## src/rtl/ro_pair_compare.sv

```systemverilog
// Measurement controller for a bank of ring-oscillator pairs: clears and gates a pair of
// edge counters, compares the two counts, and builds one response bit per pair into a word.
module ro_pair_compare #(
   parameter int unsigned CNT_W  = 12,
   parameter int unsigned WINDOW = 1024,
   parameter int unsigned SETTLE = 4,
   parameter int unsigned RESP_W = 8,
   parameter int unsigned SEL_W  = 3
) (
   input  logic              clk,
   input  logic              reset,
   input  logic              start,
   input  logic [CNT_W-1:0]  count_a,
   input  logic [CNT_W-1:0]  count_b,
   output logic              cnt_clr,
   output logic              cnt_en,
   output logic [SEL_W-1:0]  pair_sel,
   output logic              busy,
   output logic [RESP_W-1:0] resp,
   output logic              resp_valid,
   output logic              tie_flag,
   output logic              ovf_flag
);

   localparam int unsigned WIN_W = (WINDOW > 1) ? $clog2(WINDOW) : 1;
   localparam int unsigned SET_W = (SETTLE > 1) ? $clog2(SETTLE) : 1;

   typedef enum logic [2:0] {
      S_IDLE,
      S_CLEAR,
      S_MEASURE,
      S_SETTLE,
      S_COMPARE,
      S_DONE
   } state_t;

   state_t           state;
   logic [WIN_W-1:0] win_cnt;
   logic [SET_W-1:0] set_cnt;

   logic cmp_bit_c;
   logic tie_c;
   logic ovf_c;
   logic last_pair_c;

   // Compare terms for the pair currently under measurement.
   always_comb begin
      cmp_bit_c   = (count_a > count_b);
      tie_c       = (count_a == count_b);
      ovf_c       = (&count_a) | (&count_b);
      last_pair_c = (pair_sel == SEL_W'(RESP_W - 1));
   end

   // Sequencer; every output is registered so cnt_clr/cnt_en are glitch-free to the counters.
   always_ff @(posedge clk or negedge reset) begin
      if (!reset) begin
         state      <= S_IDLE;
         win_cnt    <= '0;
         set_cnt    <= '0;
         cnt_clr    <= 1'b0;
         cnt_en     <= 1'b0;
         pair_sel   <= '0;
         busy       <= 1'b0;
         resp       <= '0;
         resp_valid <= 1'b0;
         tie_flag   <= 1'b0;
         ovf_flag   <= 1'b0;
      end else begin
         case (state)
            S_IDLE: begin
               if (start) begin
                  state    <= S_CLEAR;
                  cnt_clr  <= 1'b1;
                  pair_sel <= '0;
                  tie_flag <= 1'b0;
                  ovf_flag <= 1'b0;
                  resp     <= '0;
                  busy     <= 1'b1;
               end
            end
            S_CLEAR: begin
               state   <= S_MEASURE;
               cnt_clr <= 1'b0;
               cnt_en  <= 1'b1;
               win_cnt <= '0;
            end
            S_MEASURE: begin
               if (win_cnt == WIN_W'(WINDOW - 1)) begin
                  state   <= S_SETTLE;
                  cnt_en  <= 1'b0;
                  set_cnt <= '0;
               end else begin
                  win_cnt <= win_cnt + WIN_W'(1);
               end
            end
            S_SETTLE: begin
               if (set_cnt == SET_W'(SETTLE - 1)) begin
                  state <= S_COMPARE;
               end else begin
                  set_cnt <= set_cnt + SET_W'(1);
               end
            end
            S_COMPARE: begin
               for (int unsigned i = 0; i < RESP_W; i++) begin
                  if (pair_sel == SEL_W'(i)) resp[i] <= cmp_bit_c;
               end
               if (tie_c) tie_flag <= 1'b1;
               if (ovf_c) ovf_flag <= 1'b1;
               if (last_pair_c) begin
                  state      <= S_DONE;
                  resp_valid <= 1'b1;
               end else begin
                  state    <= S_CLEAR;
                  cnt_clr  <= 1'b1;
                  pair_sel <= pair_sel + SEL_W'(1);
               end
            end
            S_DONE: begin
               state      <= S_IDLE;
               resp_valid <= 1'b0;
               busy       <= 1'b0;
            end
            default: begin
               state <= S_IDLE;
            end
         endcase
      end
   end

endmodule
```

## config.mk

```make
export PLATFORM = ihp-sg13g2
export DESIGN_NAME = ro_pair_compare
export DESIGN_NICKNAME = d
export VERILOG_FILES = /design/src/rtl/ro_pair_compare.sv
export SDC_FILE = /design/constraint.sdc
export NUM_CORES = 1
export LEC_CHECK = 0
export ABC_AREA = 1
export BUFFER_PORTS_ARGS = -buffer_cell sg13g2_buf_2
export CAP_MARGIN = 25
export CORE_UTILIZATION = 28
export DETAILED_ROUTE_END_ITERATION = 10
export GPL_TIMING_DRIVEN = 0
export PLACE_DENSITY = 0.51
export SLEW_MARGIN = 10
export SYNTH_ARGS = -nofsm -noshare
export SYNTH_HDL_FRONTEND = slang
export SYNTH_SLANG_ARGS = --single-unit
```

## constraint.sdc

```tcl
create_clock -name clk -period 1.7 [get_ports clk]
set_input_delay 0.17 -clock clk [delete_from_list [all_inputs] [get_ports clk]]
set_output_delay 0.17 -clock clk [all_outputs]
set_load 0.01 [all_outputs]
```

**After elaboration in Yosys (flattened, before gate mapping)**

Index checks and enable logic that the tools add are counted.

- $lt $le $gt $ge: 1
- Equal/unequal tests: 31
- Bitwise gates (word level): 1
- Multiplexer cells: 36
- Add/sub/neg operators: 3
- Reduce and logical (&&, ||, !) cells: 28

Operator list:

| operator | number |
|---|---|
| AND reduction 3 bit | 14 |
| != test 2 bit (second input constant) | 16 |
| AND reduction 12 bit | 2 |
| one-hot mux 10 bit (2 select lines) | 1 |
| == test 3 bit (second input constant) | 6 |
| two-way mux 3 bit | 6 |
| one-hot mux 8 bit (2 select lines) | 1 |
| two-way mux 1 bit | 15 |
| one-hot mux 3 bit (5 select lines) | 1 |
| == test 12 bit | 1 |
| == test 3 x 2 -> 1 bit (second input constant) | 4 |
| greater-than comparator 12 bit | 1 |
| adder 10 x 1 -> 10 bit (second input constant) | 1 |
| == test 10 bit (second input constant) | 1 |
| two-way mux 10 bit | 1 |
| one-hot mux 1 bit (2 select lines) | 5 |
| nonzero test 2 bit | 5 |
| two-way mux 8 bit | 1 |
| AND reduction 2 bit | 4 |
| == test 3 x 1 -> 1 bit (second input constant) | 2 |
| zero test 3 bit | 2 |
| one-hot mux 3 bit (2 select lines) | 1 |
| two-way mux 2 bit | 2 |
| one-hot mux 2 bit (2 select lines) | 1 |
| 6 further kinds | 6 |

- Bits in registers: 32
- Output and inout port bits: 17
- Word-level logic and storage cells: 118

**Longest topological paths before layout**

Gate-level depths: netlist of the first run.

- Word-level depth: 4
- Gate-level depth with buffers: 10

**Worst setup path before layout of the first run**

No wires, ideal clock.

- Path type: flip-flop to flip-flop
- Start: register win_cnt[0]
- End: register state[0]
- Stages on the path, launching flop included: 10
- Setup time: 0.118 ns
- Arrival time: 1.052 ns
- Slack: 0.530 ns
- Period minus slack after synthesis: 1.170 ns
- Cells stage by stage: dfrbpq_1 -> nand3_1 -> nor2_2 -> nand3_1 -> nor3_2 -> nand3_1 -> nand2_2 -> buf_8 -> nand3_1 -> nand2b_1

- Longest elaborated chain between the ends: 3

Ends and longest elaborated chain:

| item | line | source |
|---|---|---|
| start: declaration | 38 | `logic [WIN_W-1:0] win_cnt;` |
| start signal: assignment | 93 | `win_cnt <= win_cnt + WIN_W'(1);` |
| == test 10 bit | 88 | `if (win_cnt == WIN_W'(WINDOW - 1)) begin` |
| != test 2 bit (no line) | - |  |
| AND reduction 3 bit (no line) | - |  |
| end signal: assignment | 82 | `state <= S_MEASURE;` |
| end signal: assignment | 89 | `state <= S_SETTLE;` |
| end signal: assignment | 98 | `state <= S_COMPARE;` |
| end: declaration | 37 | `state_t state;` |

No other way between the ends.
A chain may end at the register's enable or synchronous reset.

**Final worst setup path of the first run**

- Start: register win_cnt[1]
- End: register win_cnt[6]

- Longest elaborated chain between the ends: 3

Ends and longest elaborated chain:

| item | line |
|---|---|
| adder 10 x 1 -> 10 bit or == test 10 bit (tied branches) | 93, 88 |
| two-way mux 10 bit or != test 2 bit (tied branches) | - |
| one-hot mux 10 bit (2 select lines) or AND reduction 2 bit (tied branches) | - |

Several ways; a longest one is shown, not always the timed one. The select of a mux whose other input is x is not followed.

==> metrics.yaml, run 1 <==
outcome:
  status: "finished clean"
global_route:
  grt_use_total_pct: 4.62
  grt_overflow: 0
  antenna_found_initial: 0
  grt_pass1_wl_microns: 11100
  grt_pass1_vias: 1900
  grt_max_degree: 9
drt:
  drt-total-wl_microns: 6880
  drt_iter0_markers: 40
  first_pass_iters: 4
  viasPerCell: 5.32
  vias: 1830
  drcViolationCount: 0
  wl_per_cell_microns: 20.0
  ant_nets: 0
timing:
  fin_crit_sh_pct: 90.8
  fin_crit_ps: 1540
  drv_fanout: 0
  worst_hold_slack_ps: 185
  fin_ws_ps: 156
  setup_viol: 0
  max_freq_ghz: 0.648
  drv_slew: 0
  rsz0062_at_grt: "no"
  hold_viol: 0
  slew_headroom_pct: 86.6
  finalSetupTns_ps: 0
  worst_pin_slew_ps: 336
  clock_skew_ps: 2.98
critical_path:
  worst_setup_path_start_kind: "flip-flop"
  r2r-end: "win_cnt[6]"
  rr_startpoint: "win_cnt[1]"
  worstSetupPathType: "reg2reg"
  critPathCaptureType: "flip-flop"
  required_ps: 1810
  cp.arrival_ps: 1650
  worst-r2r-cell-count: 10
  r2r_slack_ps: 160
  worstPathMaxFanout: 8
synthesis:
  yosys-top-cells-area: "dfrbpq_1 44%, nand2_1 10%, nand3_1 8.5%"
  syn-cell-area_sq_um: 3530
  synth_fp_nets: 304
  synth_cells: 277
  yosysTopAreaCell: "dfrbpq_1"
  synth.distinct_cells: 19
  yosysTopAreaCellShare_pct: 44.4
  syn_avg_cell_area_sq_um: 12.8
  ys_warn_count: 1
  ys_seq_elements: 32
  seq_area_frac_synth_pct: 44.4
final_layout:
  final_cell_mix: "50 x nand2_1, 46 x inv_1, 43 x buf_2"
  antenna_cells: 0
  final_util_pct: 34.0
  drive_above_1_share_pct: 16.6
  syn2layout_area_growth_pct: 17.8
  final_common_cell: "nand2_1"
  stdcell_area_sq_um: 4160
  nets: 373
power:
  combPwrFrac_pct: 29.8
  internal_power_mw: 1.76
  p_leak_nw: 514
  p_clk_share_pct: 14.8
  switching_share_pct: 28.6
  pwr_density_cell_nw_per_um2: 592
  max-vdd-ir-drop_uv: 5940
  power.switching_uw: 705
  sequentialPowerShare_pct: 55.4
clocking:
  cts_resized: 0
  cts.sinks: 32
  root_buffer: "buf_4"
  cts_buffers: 9
  post-cts-setup-buffers: 0
  htree_num_levels: 3
  cts_tree: "built"
  cts.clk_slew.worst_paths_ps: 40
  clockBufferDepth: 2
  holdBufCountCts: 0
  clock_latency_ps: 220
floorplan:
  die_height_microns: 147
  row_count: 29
  core_sq_um: 12300
  start_util_pct: 28.8
  die_w_microns: 147
  tapCellCount: 0
  dieArea_sq_um: 21700
  ios: 44
placed_design:
  pre_cts_ws_ps: 135
  globalplace.congestion: 0.458
  placed_area_sq_um: 4000
  port_buffers: 43
  dp.final_hpwl_microns: 5490
min_path:
  hold_path.class: "in2reg"
  holdPathEnd: "state[1]"
  holdPathStages: 3
  hold_path.startpoint: "start"
flow_run:
  cap_violations: 0
## metal layers
layer	global-route usage, %	vias to the layer above	wire (microns)
Metal5	0	-	0
Metal4	0	0	47
Metal3	8.05	10	3070
Metal2	10.7	768	3760
Metal1	-	1052	-
## flip-flops by register name, summed over array words and instances (netlist names)
register / count
busy: 1
cnt_clr: 1
cnt_en: 1
ovf_flag: 1
pair_sel: 3
resp: 8
resp_valid: 1
set_cnt: 2
state: 3
tie_flag: 1
win_cnt: 10
## worst max path at each step
stage / startpoint / to / slack, ps
floorplan: win_cnt[0] / state[0] / 530
global placement: win_cnt[0] / win_cnt[5] / 370
detailed placement: win_cnt[0] / win_cnt[6] / 130
CTS: win_cnt[0] / win_cnt[6] / 110
global route: win_cnt[1] / win_cnt[6] / 10
finish: win_cnt[1] / win_cnt[6] / 160
## cells in the mapped netlist (all sizes together)
master,n
nand2,51
nand3,33
o21ai,17
dfrbpq,32
nor2b,10
inv,46
xnor2,2
xor2,1
nor2,32
a21oi,16
nand2b,10
nand4,6
nor3,15
nor4,2
buf,4
## final cells by class
cell class                 instances  area [sq um]
buffer                             4          45.4
inverter                          46           250
clock buffer                       9           131
multi-input combinational        195          1670
fill                             846          8100
sequential                        32          1570
timing repair buffer              58           499
## critical path, stage by stage (launching register included)
cell	delay, ps
dfrbpq_1	210
nand3_1	150
nor2_2	100
nand3_1	180
nor3_2	140
nand3_1	170
nand2_2	70
buf_8	80
buf_1	170
nand3_1	110
nand2_1	50
## through the flow
stage,cells,power (mW)
final,344,2.47
after detailed placement,330,2.13
after floorplan,277,1.85
after global routing,344,2.64
after global placement,320,2.09
after CTS,339,2.50
## power groups by stage
stage               clock network (mW)  logic, mW  registers [mW]
finish                           0.365      0.735            1.37
floorplan                            0      0.472            1.38
global route                     0.409      0.846            1.39
CTS                              0.379      0.753            1.37
global placement                     0      0.713            1.38
detailed placement                   0      0.749            1.38
## cell families after synthesis
family / synth area share (%)
AOI/OAI and AO/OA: 8.47
xor gates and xnor gates: 1.23
buffers and inverters: 8.37
DFF: 44.4
and+or+nand+nor: 37.6
Note: power is estimated with default switching activity, not from simulation.
==> inputs of run 2 (changes only) <==
- BUFFER_PORTS_ARGS: -buffer_cell sg13g2_buf_2 -> -buffer_cell sg13g2_buf_1
- CORE_UTILIZATION: 28 -> 50
- PLACE_DENSITY: 0.51 -> 0.79
==> run 2 against run 1 <==
  * Critical path depth is the same
  * First-iteration DRC count grew 83%
  * Non-clock buffer count shrank 5
  * Sequential share of layout area grew 1.1 points
  * Via count grew 1.2%
  * Core utilization grew 27 points
  * Clock power shrank 3%
  * Highest routed layer unchanged
==> metrics.yaml, run 2 (synthesis results as in run 1) <==
final_layout:
  multi_input_area_sq_um: 1670
  final_common_cell: "buf_1"
  stdcell_area_sq_um: 4050
  syn2layout_area_growth_pct: 14.6
  antenna_cells: 0
  layout.area.seq_sq_um: 1570
  final_cell_mix: "56 x buf_1, 50 x nand2_1, 46 x inv_1"
  nets: 368
  regMostFlops: "win_cnt"
  final_util_pct: 61.1
  fill_cells: 368
  drive_above_1_share_pct: 4.13
  largest_reg_flops: 10
  reg_top3: "win_cnt: 10 flops, resp: 8 flops"
clocking:
  holdBufCountCts: 0
  root_buffer: "buf_4"
  htree_num_levels: 3
  post-cts-setup-buffers: 0
  cts_resized: 0
  cts_buffers: 9
  clockBufferDepth: 2
  cts_tree: "built"
  cts.clk_slew.worst_paths_ps: 40
  cts.sinks: 32
  clock_latency_ps: 220
drt:
  wl_per_cell_microns: 19.0
  first_pass_iters: 4
  ant_nets: 0
  drcViolationCount: 0
  drt_iter0_markers: 73
  vias: 1852
  drt-total-wl_microns: 6460
  viasPerCell: 5.46
floorplan:
  dieArea_sq_um: 14200
  die_height_microns: 119
  tapCellCount: 0
  start_util_pct: 53.3
  ios: 44
  row_count: 21
  die_w_microns: 119
  core_sq_um: 6630
placed_design:
  dp.final_hpwl_microns: 5260
  placed_area_sq_um: 3920
  globalplace.congestion: 0.452
  port_buffers: 43
timing:
  clock_skew_ps: 4.09
  rsz0062_at_grt: "no"
  drv_slew: 0
  finalSetupTns_ps: 0
  fin_crit_ps: 1570
  fin_crit_sh_pct: 92.5
  worst_pin_slew_ps: 316
  max_freq_ghz: 0.636
  slew_headroom_pct: 87.4
  drv_fanout: 0
  setup_viol: 0
  hold_viol: 0
critical_path:
  slowest_stage: "dfrbpq_1"
  worstSetupPathType: "reg2reg"
  worstPathCellList: "nand3_1 > nor2_2 > nand3_1 > nor3_2 > nand3_1 > nand2_2 > buf_8 > buf_1 > nand3_1 > nand2_1"
  cp_num_cells: 10
  worstSetupStartpoint: "win_cnt[0]"
  cp_num_buf_inv: 2
  worst-r2r-cell-count: 10
  worstPathMaxFanout: 8
  required_ps: 1790
  critical_path.top_delay_family: "simple AND/OR/NAND/NOR gates"
  critPathCaptureType: "flip-flop"
  rr_startpoint: "win_cnt[0]"
  worst_setup_path_start_kind: "flip-flop"
  cp.arrival_ps: 1670
  crit_path_frequent_cell: "nand3_1"
  max_stage_delay_ps: 220
global_route:
  grt_overflow: 0
  grt_pass1_wl_microns: 10600
  antenna_found_initial: 0
  grt_max_degree: 9
  grt_use_total_pct: 6.64
  grt_pass1_vias: 1812
min_path:
  holdPathStages: 3
  hold_path.class: "in2reg"
  hold_path.startpoint: "start"
power:
  max-vdd-ir-drop_uv: 10500
  pwr_density_cell_nw_per_um2: 602
  p_leak_nw: 177
flow_run:
  cap_violations: 0
outcome:
  status: "finished clean"
run 2: cell count changes in the layout (fill, tap and decap cells not counted), sizes merged:
cell / before / now
buf: 71 / 66
run 2: final cells by class:
class | count | area share, %
Multi-Input combinational cell | 195 | 41.3
Sequential cell | 32 | 38.7
Timing Repair Buffer | 53 | 9.50
Inverter | 46 | 6.18
Clock buffer | 9 | 3.23
Buffer | 4 | 1.12
run 2: path summary, 6_finish.rpt:
| kind | end | slack (ps) |
|---|---|---|
| worst min register to register | tie_flag | 280 |
| min in group asynchronous | win_cnt[3] | 320 |
| max in group asynchronous | set_cnt[0] | 1070 |
| worst min-delay path | state[1] | 180 |
| worst max-delay path | win_cnt[6] | 130 |
| worst max register to register | win_cnt[6] | 130 |
run 2: through the flow:
stage	setup WS [ps]	total power, mW	hold slack (ps)	cells
floorplan	530	1.85	262	277
global placement	400	2.04	274	320
detailed placement	178	2.09	279	330
CTS	146	2.45	179	339
global route	11.0	2.60	188	339
finish	128	2.44	182	339
run 2: power breakdown:
group	total (mW)	internal, mW	switching (mW)
sequential	1.37	1.28	0.0938
clock	0.355	0.193	0.162
combinational	0.710	0.265	0.446
total	2.44	1.74	0.702
run 2: tightest hold or removal path, delay by kind of cell:
| family | cells | cell delay, ps |
|---|---|---|
| buffers and inverters | 1 | 60 |
| AND/OR/NAND/NOR | 2 | 100 |
run 2: metal layers:
layer	GRT usage, %	routed length, microns
Metal2	17.7	3690
Metal3	9.83	2700
Metal4	0	64
Metal5	0	0
==> inputs of run 3 (changes only) <==
- BUFFER_PORTS_ARGS: -buffer_cell sg13g2_buf_1 -> unset
- DONT_BUFFER_PORTS: unset -> 1
- PLACE_DENSITY: 0.79 -> 0.66
==> run 3 against run 2 <==
  * Worst hold slack worse by 130 ps
  * Critical path depth stayed put
  * Critical endpoint is now state[0]
  * Register-to-register slack better by 80 ps
  * Largest cell class unchanged
==> metrics.yaml, run 3 (synthesis results as in run 1) <==
outcome:
  status: "finished clean"
min_path:
  hold_path.class: "in2async"
drt:
  drt_iter0_markers: 100
  first_pass_iters: 4
  drt-total-wl_microns: 6230
  wl_per_cell_microns: 21.2
  vias: 1705
  drcViolationCount: 0
  viasPerCell: 5.80
  ant_nets: 0
final_layout:
  regMostFlops: "win_cnt"
  stdcell_count: 294
  antenna_cells: 0
  largest_reg_flops: 10
  layout.area.seq_sq_um: 1570
  stdcell_area_sq_um: 3720
  multi_input_area_sq_um: 1670
  nets: 323
  final_cell_mix: "50 x nand2_1, 46 x inv_1, 33 x nand3_1"
  drive_above_1_share_pct: 5.10
  syn2layout_area_growth_pct: 5.39
  fill_cells: 387
  final_common_cell: "nand2_1"
  reg_top3: "win_cnt: 10 flops, resp: 8 flops"
critical_path:
  worstPathMaxFanout: 8
  required_ps: 1800
  cp.arrival_ps: 1590
  worstSetupPathType: "reg2reg"
  worst_setup_path_start_kind: "flip-flop"
  critPathCaptureType: "flip-flop"
power:
  max-vdd-ir-drop_uv: 6860
  pwr_density_cell_nw_per_um2: 640
  p_leak_nw: 194
  p_total_mw: 2.38
clocking:
  cts_buffers: 9
  cts.sinks: 32
  htree_num_levels: 3
  cts_tree: "built"
  cts.clk_slew.worst_paths_ps: 40
  clockBufferDepth: 2
  root_buffer: "buf_4"
  clock_latency_ps: 220
timing:
  worst_pin_slew_ps: 345
  drv_fanout: 0
  hold_viol: 0
  clock_skew_ps: 5.23
  drv_slew: 0
  setup_viol: 0
  finalSetupTns_ps: 0
  worst_hold_slack_ps: 52.5
  rsz0062_at_grt: "no"
  fin_crit_sh_pct: 87.6
  fin_crit_ps: 1490
  slew_headroom_pct: 86.3
  max_freq_ghz: 0.671
global_route:
  grt_pass1_wl_microns: 10300
  grt_use_total_pct: 6.50
  grt_max_degree: 33
  grt_overflow: 0
  grt_pass1_vias: 1769
  antenna_found_initial: 0
floorplan:
  core_sq_um: 6630
  row_count: 21
  dieArea_sq_um: 14200
  start_util_pct: 53.3
  tapCellCount: 0
  die_w_microns: 119
  die_height_microns: 119
  ios: 44
placed_design:
  port_buffers: 0
  globalplace.congestion: 0.538
  dp.final_hpwl_microns: 4910
  placedCellCount: 282
  placed_area_sq_um: 3570
flow_run:
  cap_violations: 0
-- run 3: cell count changes in the layout (fill, tap and decap cells not counted) --
cell,delta
buf_2,+1
buf_1,-46
-- run 3: routing by layer --
layer | global-route usage, % | routed length [microns] | vias up
Metal4 | 0 | 60 | 0
Metal3 | 11.1 | 2870 | 12
Metal2 | 15.3 | 3290 | 737
Metal5 | 0 | 0 | -
Metal1 | - | - | 956
-- run 3: where the power goes --
part | internal, mW | switching [mW]
registers | 1.28 | 0.125
clock network | 0.193 | 0.174
logic | 0.233 | 0.379
-- run 3: path summary, 6_finish.rpt --
path,to,cells after the start,slack [ps],start
min in group clk,state[1],2,110,start
max,state[0],10,210,win_cnt[0]
min reg2reg,win_cnt[9],2,290,win_cnt[9]
max in group asynchronous,resp[4],0,1620,reset
max reg2reg,state[0],10,210,win_cnt[0]
min,pair_sel[0],0,50,reset
-- run 3: cell type report --
cell class,instances,share of cell area [%]
multi-input combinational,195,44.9
sequential,32,42.1
inverter,46,6.72
clock buffer,9,3.51
timing repair buffer,8,1.61
buffer,4,1.22
-- run 3: timing repair --
action                                  in CTS  in global routing
endpoints found under the setup margin       0                  6
hold buffers                                 0                  0
gates resized for setup                      0                  1
setup buffers                                0                  3
-- run 3: through the flow --
step           util, %  setup slack [ps]
3_5_place_dp      53.9               144
2_1_floorplan        -               530
6_report          56.2               210
4_1_cts           55.8               131
3_3_place_gp      53.3               381
5_1_grt           56.2              75.9
-- run 3: worst max-delay path: stages (launching register included) --
cell and delay [ps]:
dfrbpq_1 220, nand3_1 160, nor2_2 100, nand3_1 180
nor3_2 140, nand3_1 170, nand2_2 70, buf_8 80
buf_2 110, nand3_1 100, nand2b_1 50
